--- config.mk ---
export PLATFORM = ihp-sg13g2
export DESIGN_NAME = digit_load_seq
export DESIGN_NICKNAME = d
export VERILOG_FILES = /design/src/rtl/digit_load_pkg.sv /design/src/rtl/ascii_digit_check.sv /design/src/rtl/digit_load_seq.sv
export SDC_FILE = /design/constraint.sdc
export NUM_CORES = 1
export LEC_CHECK = 0
export ABC_AREA = 1
export ABC_CLOCK_PERIOD_IN_PS = 1720
export BUFFER_PORTS_ARGS = -buffer_cell sg13g2_buf_2
export CAP_MARGIN = 40
export CORE_MARGIN = 20
export CORE_UTILIZATION = 55
export CTS_BUF_LIST = sg13g2_buf_8 sg13g2_buf_16
export DETAILED_ROUTE_END_ITERATION = 6
export MAX_ROUTING_LAYER = Metal4
export PLACE_DENSITY = 0.79
export SLEW_MARGIN = 10
export SYNTH_ARGS = -nofsm -noshare
export SYNTH_HDL_FRONTEND = slang
export SYNTH_SLANG_ARGS = --single-unit
--- constraint.sdc ---
create_clock -name clk -period 1.72 [get_ports clk]
set_input_delay 0.086 -clock clk [delete_from_list [all_inputs] [get_ports clk]]
set_output_delay 0.086 -clock clk [all_outputs]
set_load 0.01 [all_outputs]
--- src/rtl/digit_load_pkg.sv ---
// Shared definitions for the digit-entry sequencer: FSM state encoding,
// ASCII constants and digit position indices.
package digit_load_pkg;

  typedef enum logic [3:0] {
    S_IDLE  = 4'd0,
    S_GET0  = 4'd1,
    S_GET1  = 4'd2,
    S_GET2  = 4'd3,
    S_GET3  = 4'd4,
    S_EMIT0 = 4'd5,
    S_EMIT1 = 4'd6,
    S_EMIT2 = 4'd7,
    S_EMIT3 = 4'd8,
    S_ERR   = 4'd9
  } state_e;

  localparam logic [7:0] ASCII_ZERO  = 8'h30;
  localparam logic [7:0] ASCII_FIVE  = 8'h35;
  localparam logic [7:0] ASCII_NINE  = 8'h39;
  localparam logic [7:0] ASCII_QMARK = 8'h3F;

  localparam logic [1:0] POS_MTENS = 2'd0;
  localparam logic [1:0] POS_MONES = 2'd1;
  localparam logic [1:0] POS_STENS = 2'd2;
  localparam logic [1:0] POS_SONES = 2'd3;

  // Tens positions only accept 0..5
  function automatic logic pos_is_tens(input logic [1:0] pos);
    return (pos == POS_MTENS) || (pos == POS_STENS);
  endfunction

endpackage

--- src/rtl/ascii_digit_check.sv ---
// Combinational range check of one received ASCII character against the
// allowed digit range of a tens (0..5) or ones (0..9) position.
module ascii_digit_check
  import digit_load_pkg::*;
(
  input  logic [7:0] rx_data,
  input  logic       is_tens,
  output logic       is_valid,
  output logic [3:0] value
);

  logic [7:0] w_max;

  assign w_max    = is_tens ? ASCII_FIVE : ASCII_NINE;
  assign is_valid = (rx_data >= ASCII_ZERO) && (rx_data <= w_max);
  // '0'..'9' are 8'h30..8'h39, so the low nibble is already the digit value
  assign value    = rx_data[3:0];

endmodule

--- src/rtl/digit_load_seq.sv ---
// Command-entry sequencer: collects 'T'/'A' + MMSS from a byte stream,
// validates the digits and replays them one per cycle on the load interface.
// Optional byte echo on a transmit port when DIGIT_LOAD_ECHO_EN is defined.
//
// state | meaning
// IDLE  | waiting for a command byte
// GETn  | collecting digit n (Mtens, Mones, Stens, Sones)
// EMITk | driving load strobe for position k, rx held off
// ERR   | one-cycle error pulse, then back to IDLE
module digit_load_seq
  import digit_load_pkg::*;
#(
  parameter logic [7:0]  CMD_TIME   = 8'h54,
  parameter logic [7:0]  CMD_ALARM  = 8'h41,
  parameter logic [7:0]  ABORT_CHAR = 8'h1B,
  parameter logic [23:0] TO_CYC     = 24'd0
) (
  input  logic       clk,
  input  logic       rst,
  input  logic [7:0] rx_data,
  input  logic       rx_valid,
  output logic       rx_ready,
`ifdef DIGIT_LOAD_ECHO_EN
  output logic [7:0] tx_data,
  output logic       tx_valid,
  input  logic       tx_ready,
`endif
  output logic       ld_time,
  output logic       ld_alarm,
  output logic       ldMtens,
  output logic       ldMones,
  output logic       ldStens,
  output logic       ldSones,
  output logic [3:0] ld_num,
  output logic       run,
  output logic       busy,
  output logic       err
);

  state_e      r_state;
  state_e      w_next;
  state_e      w_get_next;
  logic        r_mode_t;
  logic [3:0]  r_digits [4];
  logic [23:0] r_to_cnt;
  logic        r_ld_time;
  logic        r_ld_alarm;
  logic [3:0]  r_sel;
  logic [3:0]  r_num;

  logic        w_get;
  logic        w_emit;
  logic        w_next_get;
  logic        w_accept;
  logic        w_is_cmd;
  logic        w_abort;
  logic        w_valid;
  logic [3:0]  w_value;
  logic [1:0]  w_pos;
  logic        w_timeout;

  assign w_get      = (r_state == S_GET0) || (r_state == S_GET1) ||
                      (r_state == S_GET2) || (r_state == S_GET3);
  assign w_emit     = (r_state == S_EMIT0) || (r_state == S_EMIT1) ||
                      (r_state == S_EMIT2) || (r_state == S_EMIT3);
  assign w_next_get = (w_next == S_GET0) || (w_next == S_GET1) ||
                      (w_next == S_GET2) || (w_next == S_GET3);
  assign w_accept   = rx_valid && rx_ready;
  assign w_is_cmd   = (rx_data == CMD_TIME) || (rx_data == CMD_ALARM);
  assign w_abort    = (rx_data == ABORT_CHAR);
  assign w_timeout  = w_get && !w_accept && (TO_CYC != 24'd0) && (r_to_cnt <= 24'd1);

  // Digit position being collected and the state that follows it
  always_comb begin
    w_pos      = POS_MTENS;
    w_get_next = S_GET1;
    case (r_state)
      S_GET1: begin w_pos = POS_MONES; w_get_next = S_GET2;  end
      S_GET2: begin w_pos = POS_STENS; w_get_next = S_GET3;  end
      S_GET3: begin w_pos = POS_SONES; w_get_next = S_EMIT0; end
      default: ;
    endcase
  end

  ascii_digit_check u_check (
    .rx_data  (rx_data),
    .is_tens  (pos_is_tens(w_pos)),
    .is_valid (w_valid),
    .value    (w_value)
  );

  // Next-state decode
  always_comb begin
    w_next = r_state;
    case (r_state)
      S_IDLE:  if (w_accept && w_is_cmd) w_next = S_GET0;
      S_GET0, S_GET1, S_GET2, S_GET3: begin
        if (w_accept) begin
          if (w_abort)      w_next = S_IDLE;
          else if (w_valid) w_next = w_get_next;
          else              w_next = S_ERR;
        end else if (w_timeout) begin
          w_next = S_ERR;
        end
      end
      S_EMIT0: w_next = S_EMIT1;
      S_EMIT1: w_next = S_EMIT2;
      S_EMIT2: w_next = S_EMIT3;
      S_EMIT3: w_next = S_IDLE;
      S_ERR:   w_next = S_IDLE;
      default: w_next = S_IDLE;
    endcase
  end

  // State, mode, digit buffer and inactivity timer
  always_ff @(posedge clk or negedge rst) begin
    if (!rst) begin
      r_state  <= S_IDLE;
      r_mode_t <= 1'b0;
      r_to_cnt <= 24'd0;
      for (int i = 0; i < 4; i++) r_digits[i] <= 4'd0;
    end else begin
      r_state <= w_next;
      if (r_state == S_IDLE && w_accept && w_is_cmd)
        r_mode_t <= (rx_data == CMD_TIME);
      if (w_get && w_accept && !w_abort && w_valid)
        r_digits[w_pos] <= w_value;
      // Load TO_CYC-1 so the timeout lands exactly TO_CYC cycles after the last byte
      if (w_accept && w_next_get)
        r_to_cnt <= (TO_CYC == 24'd0) ? 24'd0 : TO_CYC - 24'd1;
      else if (w_get && r_to_cnt != 24'd0)
        r_to_cnt <= r_to_cnt - 24'd1;
      else if (!w_get)
        r_to_cnt <= 24'd0;
    end
  end

  // Registered load strobes, computed from the state being entered
  always_ff @(posedge clk or negedge rst) begin
    if (!rst) begin
      r_ld_time  <= 1'b0;
      r_ld_alarm <= 1'b0;
      r_sel      <= 4'b0000;
      r_num      <= 4'd0;
    end else begin
      r_ld_time  <= 1'b0;
      r_ld_alarm <= 1'b0;
      r_sel      <= 4'b0000;
      r_num      <= 4'd0;
      case (w_next)
        S_EMIT0: begin r_sel <= 4'b1000; r_num <= r_digits[0]; end
        S_EMIT1: begin r_sel <= 4'b0100; r_num <= r_digits[1]; end
        S_EMIT2: begin r_sel <= 4'b0010; r_num <= r_digits[2]; end
        S_EMIT3: begin r_sel <= 4'b0001; r_num <= r_digits[3]; end
        default: ;
      endcase
      if ((w_next == S_EMIT0) || (w_next == S_EMIT1) ||
          (w_next == S_EMIT2) || (w_next == S_EMIT3)) begin
        r_ld_time  <= r_mode_t;
        r_ld_alarm <= !r_mode_t;
      end
    end
  end

`ifdef DIGIT_LOAD_ECHO_EN
  logic [7:0] r_tx_data;
  logic       r_tx_valid;
  logic       w_reject;

  assign w_reject = w_get && (w_abort || !w_valid);

  // Echo each consumed byte; rejected/aborted entries and timeouts echo '?'
  always_ff @(posedge clk or negedge rst) begin
    if (!rst) begin
      r_tx_data  <= 8'h00;
      r_tx_valid <= 1'b0;
    end else if (w_accept) begin
      r_tx_valid <= 1'b1;
      r_tx_data  <= w_reject ? ASCII_QMARK : rx_data;
    end else if (w_timeout) begin
      r_tx_valid <= 1'b1;
      r_tx_data  <= ASCII_QMARK;
    end else if (tx_ready) begin
      r_tx_valid <= 1'b0;
    end
  end

  assign tx_data  = r_tx_data;
  assign tx_valid = r_tx_valid;
  assign rx_ready = !w_emit && !(r_tx_valid && !tx_ready);
`else
  assign rx_ready = !w_emit;
`endif

  assign ld_time  = r_ld_time;
  assign ld_alarm = r_ld_alarm;
  assign ldMtens  = r_sel[3];
  assign ldMones  = r_sel[2];
  assign ldStens  = r_sel[1];
  assign ldSones  = r_sel[0];
  assign ld_num   = r_num;
  assign run      = !(r_mode_t && (w_get || w_emit));
  assign busy     = (r_state != S_IDLE);
  assign err      = (r_state == S_ERR);

endmodule

## After elaboration in Yosys (flattened, before gate mapping)

Index checks and enable logic that the tools add are counted.

- $lt $le $gt $ge: 4
- Equality and inequality tests: 17
- Muxes and demuxes: 15
- Bitwise logic cells: 1
- Reductions and logical operators: 30

Operators with widths:

| kind | number |
|---|---|
| 4-bit one-hot mux with 4 select lines | 2 |
| 4-bit by 3-bit == test with 1-bit output, second input constant | 7 |
| 4-bit 2-to-1 mux | 6 |
| 4-bit one-hot mux with 5 select lines | 1 |
| 16-bit bitwise mux | 1 |
| 8-bit by 7-bit == test with 1-bit output, second input constant | 2 |
| 4-bit == test, second input constant | 3 |
| 1-bit logical OR | 12 |
| 1-bit logical AND | 10 |
| 3-bit one-hot mux with 3 select lines | 1 |
| 4-bit demux with 2-bit select | 1 |
| 4-bit by 2-bit == test with 1-bit output, second input constant | 2 |
| 8-bit by 5-bit == test with 1-bit output, second input constant | 1 |
| 8-bit by 6-bit greater-or-equal comparator with 1-bit output, second input constant | 1 |
| 8-bit <= comparator | 1 |
| 2-bit one-hot mux with 3 select lines | 1 |
| 4-bit by 1-bit == test with 1-bit output, second input constant | 1 |
| 1-bit zero test | 4 |
| 4-bit zero test | 1 |
| 4-bit nonzero test | 1 |
| 4-bit OR reduction | 1 |
| 3-bit greater-or-equal comparator, second input constant | 1 |
| 3-bit by 1-bit < comparator with 1-bit output, second input constant | 1 |
| 2-bit inverter with 3-bit output | 1 |
| 3 further kinds | 4 |

- Register bits after elaboration: 31
- Input port bits: 11
- Output and inout port bits: 14
- Logic and storage cells: 77

## Longest topological paths before layout

Gate-level depths: netlist of the first run.

- Word-level depth: 16
- Gate-level depth with buffers: 14
- Mapped depth without buffers: 13

## Modules after synthesis

From an unflattened synthesis of the first run, not the netlist that was laid out.

- Cells, all modules: 199
- Area, all modules: 2928.4 µm²

Modules (own cells, without submodules):

| module | instances | cells each | area an instance (µm²) | sequential area each (µm²) |
|---|---|---|---|---|
| digit_load_seq | 1 | 182 | 2776.0 | 1518.7 |
| ascii_digit_check | 1 | 17 | 152.4 | 0.0 |

## Least setup slack after synthesis of the first run

OpenSTA, ideal clock, no wires.

- Path kind: flip-flop to flip-flop
- Start: register r_state[1]
- End: register r_digits[10] (netlist bit)
- Library setup time: 128 ps
- Arrival time: 1076 ps
- Required time: 1592 ps
- Setup slack: 516 ps
- Cell stages (with the launch flop): 13
- Path buffers: 0
- Clock period less this slack: 1204 ps
- Path through: dfrbpq_1 nor2_2 nor2_2 inv_2 nand2_2 nor2_2 inv_2 nor2_2 nor2b_2 inv_2 nor2_2 nand2_1 o21ai_1

- Word-level cells in the longest chain between the ends: 9
- Elaborated cells between the ends (all ways): 33
- Classes of those cells: order compare (3); eq/ne (9); mux (5); bitwise (1); reduce/logical (15)

RTL lines:

| what | line | source |
|---|---|---|
| from (decl) | digit_load_seq.sv:40 | `state_e r_state;` |
| from (signal assigned) | digit_load_seq.sv:123 | `r_state <= w_next;` |
| branches (longest 9 deep; another with 8-bit <= comparator) | -- |  |
| to (signal, indexed assignment) | digit_load_seq.sv:127 | `r_digits[w_pos] <= w_value;` |
| to (decl) | digit_load_seq.sv:44 | `logic [3:0] r_digits [4];` |

Parallel ways; which one is timed is not known.
A chain may end at the register's enable or synchronous reset.

## Final worst setup path of the first run

- Start: register r_state[2]
- End: register r_digits[13] (netlist bit)

Same word-level chain as after synthesis.

==> results.txt, run 1 <==
----------------------------------------------------
[Placed design]
  Post-Place Worst Slack ... 0.235 ns
  Routability cong. ... between 0.6 and 0.7
  Estimated wirelength of the detail-placed design ... ~4 mm
  Count of buffers inserted at the top-level ports ... 24

[Power and ir drop]
  VDD IR-drop max ... 8260 µV
  Leak pwr ... 117 nW
  Switching share of power ... 25.6%
  Internal power ... 1.77 mW
  Register share of total power ... 52.5%
  Power density relative to cell area ... 732 nW/µm²
  Power share of the clock group ... 24.2%
  Part of the total power dissipated in combinational logic ... approximately a quarter
  Switching power ... 607 µW

[Setup path]
  Required @ worst endpoint ... 1.74 ns
  Maximum fanout along the worst path ... 7
  Cell seen most often among critical-path stages ... o21ai_1
  Slowest-stage cell, CP ... dfrbpq_1
  Delay contributed by the slowest stage of the critical path ... 0.26 ns
  Cells along the critical path ... inv_1, nor2_1, nand2_2, o21ai_1, nand2_1, nor2_2, nor2b_2, nand3b_1, o21ai_1
  Kind of capture point of the worst setup path ... register
  Classification of the worst setup path ... register to register
  Startpoint Class ... register
  Data arrival time of the worst path ... 1.56 ns

[Clocking]
  Cell at the root of the clock tree ... buf_8
  CTS tree ... built
  Maximum count of clock buffers along a single path ... 2
  Count of buffers added by post-CTS timing repair for setup ... 0
  Num CTS Buffers ... 9
  Clock transition at the registers of the reported paths ... 0.03 ns
  Count of instances resized after the clock tree is built ... 0
  Count of hold-fix buffers inserted at cts ... 0
  Worst skew pair latency ... 0.16 ns
  Clock sink count ... 31
  CTS H-tree depth ... 3

[Timing]
  Max-slew headroom ... 84.9%
  Worst slack on hold paths ... approximately 0.12 ns
  Highest attainable clock frequency ... 651 MHz
  Max-slew violations ... 0
  Post-route clock skew ... 0.00267 ns
  Max-fanout violation count ... 0
  Number of endpoints failing setup at the final stage ... 0
  Unrepaired setup endpoints after global routing ... no
  Worst path setup slack after routing ... 0.184 ns
  Final Cycle Share ... 89.3%
  Crit path time final ... 1.54 ns
  Slew at the pin with the worst max-slew slack ... 0.380 ns
  Setup TNS ... 0 ns
  Hold violation count in the final report ... 0

[Layout]
  Final net count ... 235
  Post-layout util ... around two thirds
  Layout cell share with drive strength beyond 1 ... 22.9%
  Diodes inserted ... 0
  Layout-stage area growth over the synthesis result ... 16.0%

[Global route]
  Antenna violations before repair ... 0
  Pin count of the biggest net entering global routing ... 9
  First-pass GRT wire length ... 8.10 mm
  Remaining global-route overflow ... 0
  Vias in the first global route ... around 1300
  Overall fraction of global-route tracks in use ... 8.28%

[Yosys]
  Post-Syn Nets ... 197
  Count of state elements after synthesis ... 31
  Top-area cell type share of the netlist area ... between 50% and 60%
  Top cells by area, synth ... dfrbpq_1 54%, nand2_1 11%, nor2_1 6.0%
  Instance count of the mapped netlist ... 186
  Sequential element share of the synthesized area ... between 50% and 60%
  Warnings, synthesis ... 1
  Cell type contributing the most total cell area after synthesis ... dfrbpq_1
  Post-Synthesis Mean Instance Area ... 15.0 µm²
  Count of unique library cells instantiated by Yosys ... 22
  Cell area after synthesis ... ~2800 µm²

[Flow run]
  Maximum capacitance violations ... 0

[Detailed routing]
  Total Routed Length ... 5.00 mm
  Antenna-violating nets left ... 0
  Initial detailed-routing violation count ... 70
  Total via count after detailed routing ... 1335
  Final routed DRC violation total ... 0
  Detail-routed via count per cell ... approximately 6
  Router iterations before antenna repair ... 4
  Average wire length per cell after detail routing ... about 22 µm

[Floorplan]
  Top-level I/O count ... 25
  Placeable core region ... 4830 µm²
  Floorplan row count ... 18
  Die Y-Extent ... 111 µm
  Number of tapcells ... 0
  X dimension of the die ... 111 µm
  Effective utilization at floorplan ... 57.8%
  Die area ... 12400 µm²

[Run status]
  Result of the run ... finished clean

[Hold path]
  Class of the tightest hold or removal check ... primary input to asynchronous set/reset pin

----------------------------------------------------
[critical path, delay by kind of cell (launching register included)]
family | cells | cell delay [ns]
compound gates | 2 | 0.26
buf+inv | 1 | 0.06
simple gates | 6 | 0.82
flops | 1 | 0.26
[sequential cells by signal, indices dropped and copies added, names as in the netlist]
name / flops
r_mode_t: 1
r_digits: 16
ld_time: 1
r_sel: 4
r_state: 4
ld_num: 4
ld_alarm: 1
[synthesized netlist by cell type]
master and count:
inv_1 19, and2_1 2, inv_2 4, nand3_1 13, nor2_2 7, nor4_1 2
nand3b_1 1, nor3_1 4, buf_4 1, dfrbpq_1 31, nand2b_1 3, nor2_1 23
a21oi_2 1, buf_1 1, nor2b_1 4, nand2_2 5, nand2_1 41, a221oi_1 4
a21oi_1 5, nor2b_2 1, buf_2 1, o21ai_1 13
[placed cells by master (no fill, tap or decap), types with 2 or more instances in the layout]
cell type	instances
buf_8	9
nor4_1	2
o21ai_1	13
buf_1	6
nor2_1	23
dfrbpq_1	31
nand2b_1	3
nand3_1	13
nand2_2	5
a221oi_1	4
nor2_2	7
nor2b_1	4
buf_2	24
inv_1	20
nand2_1	41
inv_2	4
a21oi_1	5
nor3_1	4
and2_1	2
[through the flow]
step | std cells | cell area [µm²] | power (mW)
6_report | 223 | 3240 | 2.37
3_5_place_dp | 213 | 3030 | 1.80
5_1_grt | 223 | 3240 | 2.49
2_1_floorplan | 186 | 2800 | 1.62
3_3_place_gp | 213 | 3030 | 1.78
4_1_cts | 223 | 3240 | 2.39
[final timing paths]
kind                                      startpoint                  endpoint  slack, ns  cells past startpoint
worst max-delay path            r_state[2]$_DFF_PN0_  r_digits[13]$_DFFE_PN0P_       0.18                      9
worst min-delay path                             rst   r_digits[9]$_DFFE_PN0P_       0.12                      1
worst max register to register  r_state[2]$_DFF_PN0_  r_digits[13]$_DFFE_PN0P_       0.18                      9
worst min register to register  r_mode_t$_DFFE_PN0P_        ld_alarm$_DFF_PN0_       0.27                      1
max in group asynchronous                        rst        r_sel[0]$_DFF_PN0_       1.09                      3
min in group clk                          rx_data[0]   r_digits[8]$_DFFE_PN0P_       0.13                      3
[logic make-up (layout without fill, tap and decap cells)]
group           count (synthesis)  in the layout  synth area share, %
buf+inv                        26             63                 5.84
simple gates                  106            106                 31.4
compound gates                 23             23                 8.44
flops                          31             31                 54.3
[area by class of cell]
| cell class | instances | area [µm²] |
|---|---|---|
| Clock buffer | 9 | 212 |
| Clock inverter | 1 | 5.44 |
| Fill cell | 252 | 1590 |
| Inverter | 23 | 132 |
| Multi-Input combinational cell | 129 | 1110 |
| Sequential cell | 31 | 1520 |
| Timing Repair Buffer | 30 | 261 |
[routing by layer]
layer | global-route usage (%) | wire length [µm] | vias to the layer above
Metal5 | - | 0 | -
Metal4 | 0.354 | 197 | 0
Metal3 | 9.49 | 2220 | 41
Metal2 | 14.6 | 2570 | 600
Metal1 | - | - | 694
[power by group through the flow]
stage | registers, mW | clock network (mW) | logic, mW
5_1_grt | 1.26 | 0.615 | 0.620
3_5_place_dp | 1.25 | 0 | 0.548
2_1_floorplan | 1.24 | 0 | 0.381
6_report | 1.25 | 0.573 | 0.553
4_1_cts | 1.25 | 0.586 | 0.554
3_3_place_gp | 1.25 | 0 | 0.531
Note: power is estimated with default switching activity, not from simulation.
==> inputs of run 2 (changes only) <==
--- a/config.mk
+++ b/config.mk
@@ -9,12 +9,13 @@
 export ABC_CLOCK_PERIOD_IN_PS = 1720
 export BUFFER_PORTS_ARGS = -buffer_cell sg13g2_buf_2
 export CAP_MARGIN = 40
-export CORE_MARGIN = 20
+export CORE_MARGIN = 24
 export CORE_UTILIZATION = 55
 export CTS_BUF_LIST = sg13g2_buf_8 sg13g2_buf_16
+export CTS_CLUSTER_DIAMETER = 200
 export DETAILED_ROUTE_END_ITERATION = 6
 export MAX_ROUTING_LAYER = Metal4
-export PLACE_DENSITY = 0.79
+export PLACE_DENSITY_LB_ADDON = 0.05
 export SLEW_MARGIN = 10
 export SYNTH_ARGS = -nofsm -noshare
 export SYNTH_HDL_FRONTEND = slang
==> run 2 against run 1 <==
Net effect: maximum frequency shrank 1.6%; via count shrank 1.6%; global-route usage shrank 0.53 points; first-iteration DRC count grew 50%; critical path type unchanged.
==> results.txt, run 2 (synthesis results as in run 1) <==
----------------------------------------------------
[Power and ir drop]
  Power share of the clock group ... 24.4% (+0.2 points)
  Register share of total power ... 52.2% (-0.3 points)
  VDD IR-drop max ... 4590 µV (-44%)
  Part of the total power dissipated in combinational logic ... 23.4% (about the same)
  Power density relative to cell area ... 735 nW/µm² (+0.40%)
  Switching power ... 617 µW (+1.5%)
  Leak pwr ... 117 nW (unchanged)
  Internal power ... 1.77 mW (about the same)
  Switching share of power ... 25.9% (+0.29 points)

[Detailed routing]
  Antenna-violating nets left ... 0 (unchanged)
  Detail Route Metal4 WL ... 120 µm (-39%)
  Router iterations before antenna repair ... 4 (unchanged)
  Average wire length per cell after detail routing ... 23.8 µm (+6.2%)
  Initial detailed-routing violation count ... 105 (+50%)
  Metal2 wire length ... 2.79 mm (+8.5%)
  Sum of Metal3 wire segment lengths after detailed routing ... 2.39 mm (+7.6%)
  Total Routed Length ... 5.31 mm (+6.2%)
  Total via count after detailed routing ... 1314 (-1.6%)
  Final routed DRC violation total ... 0 (unchanged)
  Detail-routed via count per cell ... 5.89 (-1.6%)

[Clocking]
  Clock transition at the registers of the reported paths ... 0.02 ns (about the same)
  Count of hold-fix buffers inserted at cts ... 0 (unchanged)
  Num CTS Buffers ... 9 (unchanged)
  CTS H-tree depth ... 3 (unchanged)
  Maximum count of clock buffers along a single path ... 2 (unchanged)
  Clock sink count ... 31 (unchanged)
  Count of buffers added by post-CTS timing repair for setup ... 0 (unchanged)
  Worst skew pair latency ... 0.17 ns (about the same)
  Count of instances resized after the clock tree is built ... 0 (unchanged)
  CTS tree ... built
  Cell at the root of the clock tree ... buf_8

[Setup path]
  Required @ worst endpoint ... 1.74 ns (about the same)
  Beginning of the critical path ... r_state[1]$_DFF_PN0_
  Cells on worst reg2reg path ... 10 (+1)
  Data arrival time of the worst path ... 1.58 ns (+0.02 ns)
  Cell seen most often among critical-path stages ... nor2_2
  Delay contributed by the slowest stage of the critical path ... 0.29 ns (+0.03 ns)
  Maximum fanout along the worst path ... 7 (unchanged)
  Kind of capture point of the worst setup path ... register
  Endpoint of the worst register-to-register path ... r_digits[12]$_DFFE_PN0P_
  Cell family with the largest share of critical-path delay ... simple AND/OR/NAND/NOR gates
  Startpoint Class ... register
  Cells along the critical path ... nor2_2, nor2_2, inv_2, nand2_2, nor2_2, inv_2, nor2_2, nor2b_2, nand3b_1, o21ai_1
  R2R Setup Slk ... 0.16 ns (-0.02 ns)
  Classification of the worst setup path ... register to register
  Total buffers and inverters traversed by the critical path ... 2 (+1)
  Slowest-stage cell, CP ... nand3b_1
  Launch instance of the worst register-to-register path ... r_state[1]$_DFF_PN0_
  Worst setup path endpoint ... r_digits[12]$_DFFE_PN0P_
  Worst path depth ... 10 (+1)

[Floorplan]
  Placeable core region ... 4830 µm² (unchanged)
  Effective utilization at floorplan ... 57.8% (unchanged)
  Top-level I/O count ... 25 (unchanged)
  X dimension of the die ... 119 µm (+7.2%)
  Number of tapcells ... 0 (unchanged)
  Floorplan row count ... 18 (unchanged)
  Die Y-Extent ... 119 µm (+7.2%)
  Die area ... 14200 µm² (+15%)

[Timing]
  Setup TNS ... 0 ns (unchanged)
  Worst path setup slack after routing ... 0.159 ns (-0.0249 ns)
  Hold violation count in the final report ... 0 (unchanged)
  Max-slew headroom ... 82.6% (-2.3 points)
  Unrepaired setup endpoints after global routing ... no
  Number of endpoints failing setup at the final stage ... 0 (unchanged)
  Highest attainable clock frequency ... 641 MHz (-1.6%)
  Post-route clock skew ... 0.00168 ns (-0.000998 ns)
  Max-fanout violation count ... 0 (unchanged)
  Slew at the pin with the worst max-slew slack ... 0.437 ns (+0.0572 ns)
  Crit path time final ... 1.56 ns (+0.0249 ns)
  Final Cycle Share ... 90.8% (+1.4 points)
  Max-slew violations ... 0 (unchanged)

[Flow run]
  Maximum capacitance violations ... 0 (unchanged)

[Layout]
  Layout cell share with drive strength beyond 1 ... 22.9% (unchanged)
  Most used cells in the layout excluding fill and tap cells ... 41 x nand2_1, 31 x dfrbpq_1, 24 x buf_2
  Final net count ... 235 (unchanged)
  Diodes inserted ... 0 (unchanged)
  Layout-stage area growth over the synthesis result ... 16.0% (unchanged)
  Number of inserted filler cells in the final layout ... 248 (-1.6%)
  Post-layout util ... 67.1% (unchanged)
  Register with the most flip-flops ... r_digits
  Largest register FFs ... 16 (unchanged)
  Commonest non-fill, non-tap cell in the layout ... nand2_1

[Placed design]
  Post-Place Worst Slack ... 0.190 ns (-0.0457 ns)
  Routability cong. ... 0.628 (-1.1%)
  Count of buffers inserted at the top-level ports ... 24 (unchanged)
  Estimated wirelength of the detail-placed design ... 4.04 mm (+2.4%)

[Run status]
  Result of the run ... finished clean

[Global route]
  Pin count of the biggest net entering global routing ... 9 (unchanged)
  Antenna violations before repair ... 0 (unchanged)
  Remaining global-route overflow ... 0 (unchanged)
  Vias in the first global route ... 1405 (+5.0%)
  First-pass GRT wire length ... 8.60 mm (+6.1%)
  Overall fraction of global-route tracks in use ... 7.75% (-0.53 points)

[Hold path]
  Class of the tightest hold or removal check ... primary input to asynchronous set/reset pin

----------------------------------------------------
-- run 2: power by group through the flow --
stage	registers [mW]	logic (mW)	clock network [mW]
2_1_floorplan	1.24	0.381	0
3_3_place_gp	1.25	0.541	0
3_5_place_dp	1.25	0.553	0
4_1_cts	1.24	0.559	0.589
5_1_grt	1.26	0.636	0.615
6_report	1.24	0.558	0.581
-- run 2: per-stage QoR --
stage | hold slack (ns) | instances | cell area, µm² | power, mW
2_1_floorplan | 0.183 | 186 | 2800 | 1.62
3_3_place_gp | 0.268 | 213 | 3030 | 1.79
3_5_place_dp | 0.274 | 213 | 3030 | 1.80
4_1_cts | 0.133 | 223 | 3240 | 2.39
5_1_grt | 0.140 | 223 | 3240 | 2.51
6_report | 0.137 | 223 | 3240 | 2.38
-- run 2: layout make-up --
| cell class | instances | area (µm²) | share of cell area, % |
|---|---|---|---|
| Clock inverter | 1 | 5.44 | 0.168 |
| Timing Repair Buffer | 30 | 261 | 8.05 |
| Clock buffer | 9 | 212 | 6.54 |
| Inverter | 23 | 132 | 4.08 |
| Multi-Input combinational cell | 129 | 1110 | 34.3 |
| Sequential cell | 31 | 1520 | 46.8 |
-- run 2: worst min-delay path by stage --
stage / start / slack (ns) / depth (start not counted) / to
global route: rst / 0.14 / 1 / r_digits[9]$_DFFE_PN0P_
global placement: r_digits[7]$_DFFE_PN0P_ / 0.27 / 1 / r_digits[7]$_DFFE_PN0P_
finish: rst / 0.14 / 1 / r_digits[8]$_DFFE_PN0P_
floorplan: rst / 0.18 / 0 / ld_alarm$_DFF_PN0_
detailed placement: r_digits[15]$_DFFE_PN0P_ / 0.27 / 1 / r_digits[15]$_DFFE_PN0P_
CTS: rx_data[2] / 0.13 / 3 / r_digits[10]$_DFFE_PN0P_
-- run 2: per-layer routing --
layer	global-route usage, %	vias to the layer above	part of all wire [%]
Metal2	13.9	593	53
Metal4	0	0	2.3
Metal1	-	695	-
Metal3	8.98	26	45
Metal5	-	-	0
==> inputs of run 3 (changes only) <==
--- a/config.mk
+++ b/config.mk
@@ -9,6 +9,7 @@
 export ABC_CLOCK_PERIOD_IN_PS = 1720
 export BUFFER_PORTS_ARGS = -buffer_cell sg13g2_buf_2
 export CAP_MARGIN = 40
+export CORE_ASPECT_RATIO = 0.8
 export CORE_MARGIN = 24
 export CORE_UTILIZATION = 55
 export CTS_BUF_LIST = sg13g2_buf_8 sg13g2_buf_16
@@ -19,4 +20,5 @@
 export SLEW_MARGIN = 10
 export SYNTH_ARGS = -nofsm -noshare
 export SYNTH_HDL_FRONTEND = slang
+export SYNTH_HIERARCHICAL = 1
 export SYNTH_SLANG_ARGS = --single-unit
==> run 3 against run 2 <==
Net effect: clock skew increased by 0.0021 ns; sequential share of layout area decreased by 2.2 points; sequential cell count unchanged; critical path depth increased by 6; largest cell class unchanged; critical path type unchanged; clock power decreased by 0.7%.
==> results.txt, run 3 <==
----------------------------------------------------
[Run status]
  Result of the run ... finished clean

[Global route]
  Pin count of the biggest net entering global routing ... 9 (unchanged)
  Antenna violations before repair ... 0 (unchanged)
  Overall fraction of global-route tracks in use ... 7.52% (-0.23 points)
  Vias in the first global route ... 1422 (+1.2%)
  First-pass GRT wire length ... 8.67 mm (+0.84%)
  Remaining global-route overflow ... 0 (unchanged)

[Clocking]
  CTS tree ... built
  Num CTS Buffers ... 9 (unchanged)
  Maximum count of clock buffers along a single path ... 2 (unchanged)
  Clock transition at the registers of the reported paths ... 0.02 ns (about the same)
  Cell at the root of the clock tree ... buf_8
  Worst skew pair latency ... 0.17 ns (about the same)
  CTS H-tree depth ... 3 (unchanged)
  Clock sink count ... 31 (unchanged)

[Layout]
  Layout-stage area growth over the synthesis result ... 16.6%
  Most used cells in the layout excluding fill and tap cells ... 46 x nand2_1, 29 x dfrbpq_1, 25 x buf_2
  Largest register FFs ... 16 (unchanged)
  Diodes inserted ... 0 (unchanged)
  Final net count ... 250 (+6.4%)
  Layout cell share with drive strength beyond 1 ... 28.2% (+5.3 points)
  Count of non-filler cells in the finished layout ... 238 (+6.7%)
  Fin area ... 3410 µm² (+5.3%)
  Register with the most flip-flops ... r_digits
  Sequential standard cell area ... 1520 µm² (+0.24%)
  Commonest non-fill, non-tap cell in the layout ... nand2_1
  Area of the multi-input gates ... 1220 µm² (+9.3%)
  Number of inserted filler cells in the final layout ... 230 (-7.3%)

[Timing]
  Post-route clock skew ... 0.00374 ns (+0.00206 ns)
  Max-slew headroom ... 81.9% (-0.65 points)
  Final Cycle Share ... 92.5% (+1.8 points)
  Hold violation count in the final report ... 0 (unchanged)
  Number of endpoints failing setup at the final stage ... 0 (unchanged)
  Highest attainable clock frequency ... 628 MHz (-1.9%)
  Max-slew violations ... 0 (unchanged)
  Max-fanout violation count ... 0 (unchanged)
  Setup TNS ... 0 ns (unchanged)
  Slew at the pin with the worst max-slew slack ... 0.453 ns (+0.0164 ns)
  Crit path time final ... 1.59 ns (+0.0309 ns)

[Yosys]
  Post-Syn Nets ... 210 (+6.6%)
  Post-Synthesis Mean Instance Area ... 14.7 µm² (-2.1%)
  Sequential element share of the synthesized area ... 51.9% (-2.5 points)
  Instance count of the mapped netlist ... 199 (+7.0%)
  Most frequent cell after synthesis ... nand2_1
  Cell type contributing the most total cell area after synthesis ... dfrbpq_1
  Top flip-flop cell by instance count after synthesis ... dfrbpq_1
  Count of unique library cells instantiated by Yosys ... 20 (-9.1%)
  Count of state elements after synthesis ... 31 (unchanged)
  Most frequent cells after synthesis ... 47 x nand2_1, 31 x dfrbpq_1, 21 x inv_1
  Warnings, synthesis ... 4 (+3)
  Top cells by area, synth ... dfrbpq_1 52%, nand2_1 12%, nand2_2 5.6%
  Cell area after synthesis ... 2930 µm² (+4.7%)
  Top-area cell type share of the netlist area ... 51.9% (-2.5 points)

[Setup path]
  Launch instance of the worst register-to-register path ... r_state[0]$_DFF_PN0_
  Data arrival time of the worst path ... 1.63 ns (+0.05 ns)
  Required @ worst endpoint ... 1.76 ns (+0.02 ns)
  Beginning of the critical path ... r_state[0]$_DFF_PN0_
  Kind of capture point of the worst setup path ... register
  Maximum fanout along the worst path ... 5 (-2)
  Startpoint Class ... register
  Classification of the worst setup path ... register to register

[Power and ir drop]
  Total power draw ... 1.60 mW (-33%)
  Leak pwr ... 116 nW (-0.30%)
  Power density relative to cell area ... 469 nW/µm² (-36%)
  Switching power ... 224 µW (-64%)
  Internal power ... 1.38 mW (-22%)
  Switching share of power ... 14.0% (-12 points)
  Register share of total power ... 61.1% (+8.9 points)
  Part of the total power dissipated in combinational logic ... 2.9% (-21 points)
  VDD IR-drop max ... 4510 µV (-1.8%)
  Power share of the clock group ... 36.0% (+12 points)

[Floorplan]
  Floorplan row count ... 16 (-2)
  Number of tapcells ... 0 (unchanged)
  Placeable core region ... 4910 µm² (+1.5%)
  Die area ... 14700 µm² (+3.1%)
  Top-level I/O count ... 25 (unchanged)
  Effective utilization at floorplan ... 59.7% (+1.8 points)
  Die Y-Extent ... 113 µm (-5.1%)
  X dimension of the die ... 130 µm (+8.6%)

[Detailed routing]
  Antenna-violating nets left ... 0 (unchanged)
  Final routed DRC violation total ... 0 (unchanged)
  Total via count after detailed routing ... 1410 (+7.3%)
  Detail-routed via count per cell ... 5.92 (+0.54%)
  Router iterations before antenna repair ... 4 (unchanged)
  Initial detailed-routing violation count ... 119 (+13%)
  Total Routed Length ... 5.47 mm (+3.1%)
  Average wire length per cell after detail routing ... 23.0 µm (-3.4%)

[Placed design]
  Number of cells in the design after placement ... 224 (+5.2%)
  Cell area after placement ... 3150 µm² (+4.1%)
  Count of buffers inserted at the top-level ports ... 24 (unchanged)
  Estimated wirelength of the detail-placed design ... 4.20 mm (+3.8%)
  Routability cong. ... 0.572 (-8.9%)

[Flow run]
  Maximum capacitance violations ... 0 (unchanged)

[Hold path]
  Class of the tightest hold or removal check ... primary input to asynchronous set/reset pin

----------------------------------------------------
## run 3: layout make-up
cell class / count / share of cell area, %
sequential: 31 / 44.6
timing repair buffer: 35 / 8.77
clock inverter: 1 / 0.159
inverter: 26 / 4.62
clock buffer: 9 / 6.22
multi-input combinational: 136 / 35.7
## run 3: per-layer routing
layer / part of all wire (%) / vias up / track usage (%) / routed length (µm)
Metal5: 0 / - / - / 0
Metal4: 5.7 / 0 / 0.0642 / 314
Metal3: 44 / 56 / 8.89 / 2420
Metal1: - / 736 / - / -
Metal2: 50 / 618 / 13.2 / 2740
## run 3: cell families after synthesis
logic type | count (synthesis) | synth area share, %
compound gates | 28 | 9.67
buf+inv | 32 | 6.94
simple gates | 108 | 31.5
flops | 31 | 51.9
## run 3: worst paths after layout
kind | to | slack, ns | cells after the start
worst max-delay path | ld_num[2]$_DFF_PN0_ | 0.13 | 16
worst min-delay path | r_digits[4]$_DFFE_PN0P_ | 0.09 | 1
worst max register to register | ld_num[2]$_DFF_PN0_ | 0.13 | 16
worst min register to register | r_digits[14]$_DFFE_PN0P_ | 0.29 | 2
max in group asynchronous | r_state[3]$_DFF_PN0_ | 1.10 | 3
min in group clk | r_digits[3]$_DFFE_PN0P_ | 0.14 | 3
## run 3: per-stage QoR
step | hold slack (ns) | setup slack [ns] | util, %
after global routing | 0.0795 | -0.0133 | 69.6
after floorplan | 0.183 | 0.290 | -
after detailed placement | 0.259 | 0.0686 | 64.2
after CTS | 0.0820 | 0.0538 | 68.7
after global placement | 0.256 | 0.124 | 64.2
final | 0.0911 | 0.128 | 69.6
## run 3: power by group through the flow
| stage | Sequential, mW | Clock, mW | Combinational [mW] |
|---|---|---|---|
| final | 0.978 | 0.577 | 0.0457 |
| after global routing | 0.977 | 0.616 | 0.0511 |
| after CTS | 0.977 | 0.589 | 0.0458 |
| after detailed placement | 0.985 | 0 | 0.0455 |
| after global placement | 0.985 | 0 | 0.0440 |
| after floorplan | 0.986 | 0 | 0.0195 |
## run 3: repair_timing
item                       in CTS  in global routing
setup endpoints to repair       0                 23
setup buffers                   0                  4
hold buffers                    0                  0
gates resized for setup         0                  6
## run 3: worst max-delay path, stage by stage, from the launching register on
cell,delay [ns]
dfrbpq_1,0.23
nor2_2,0.11
nand2_2,0.09
inv_1,0.08
nor2_1,0.07
inv_2,0.03
nand2_1,0.05
nand2_1,0.04
nand2_2,0.06
nor2_2,0.09
nand2_2,0.10
nor3_2,0.11
nor2b_2,0.06
nor2_2,0.10
buf_2,0.12
nand3_1,0.09
nand2_1,0.05
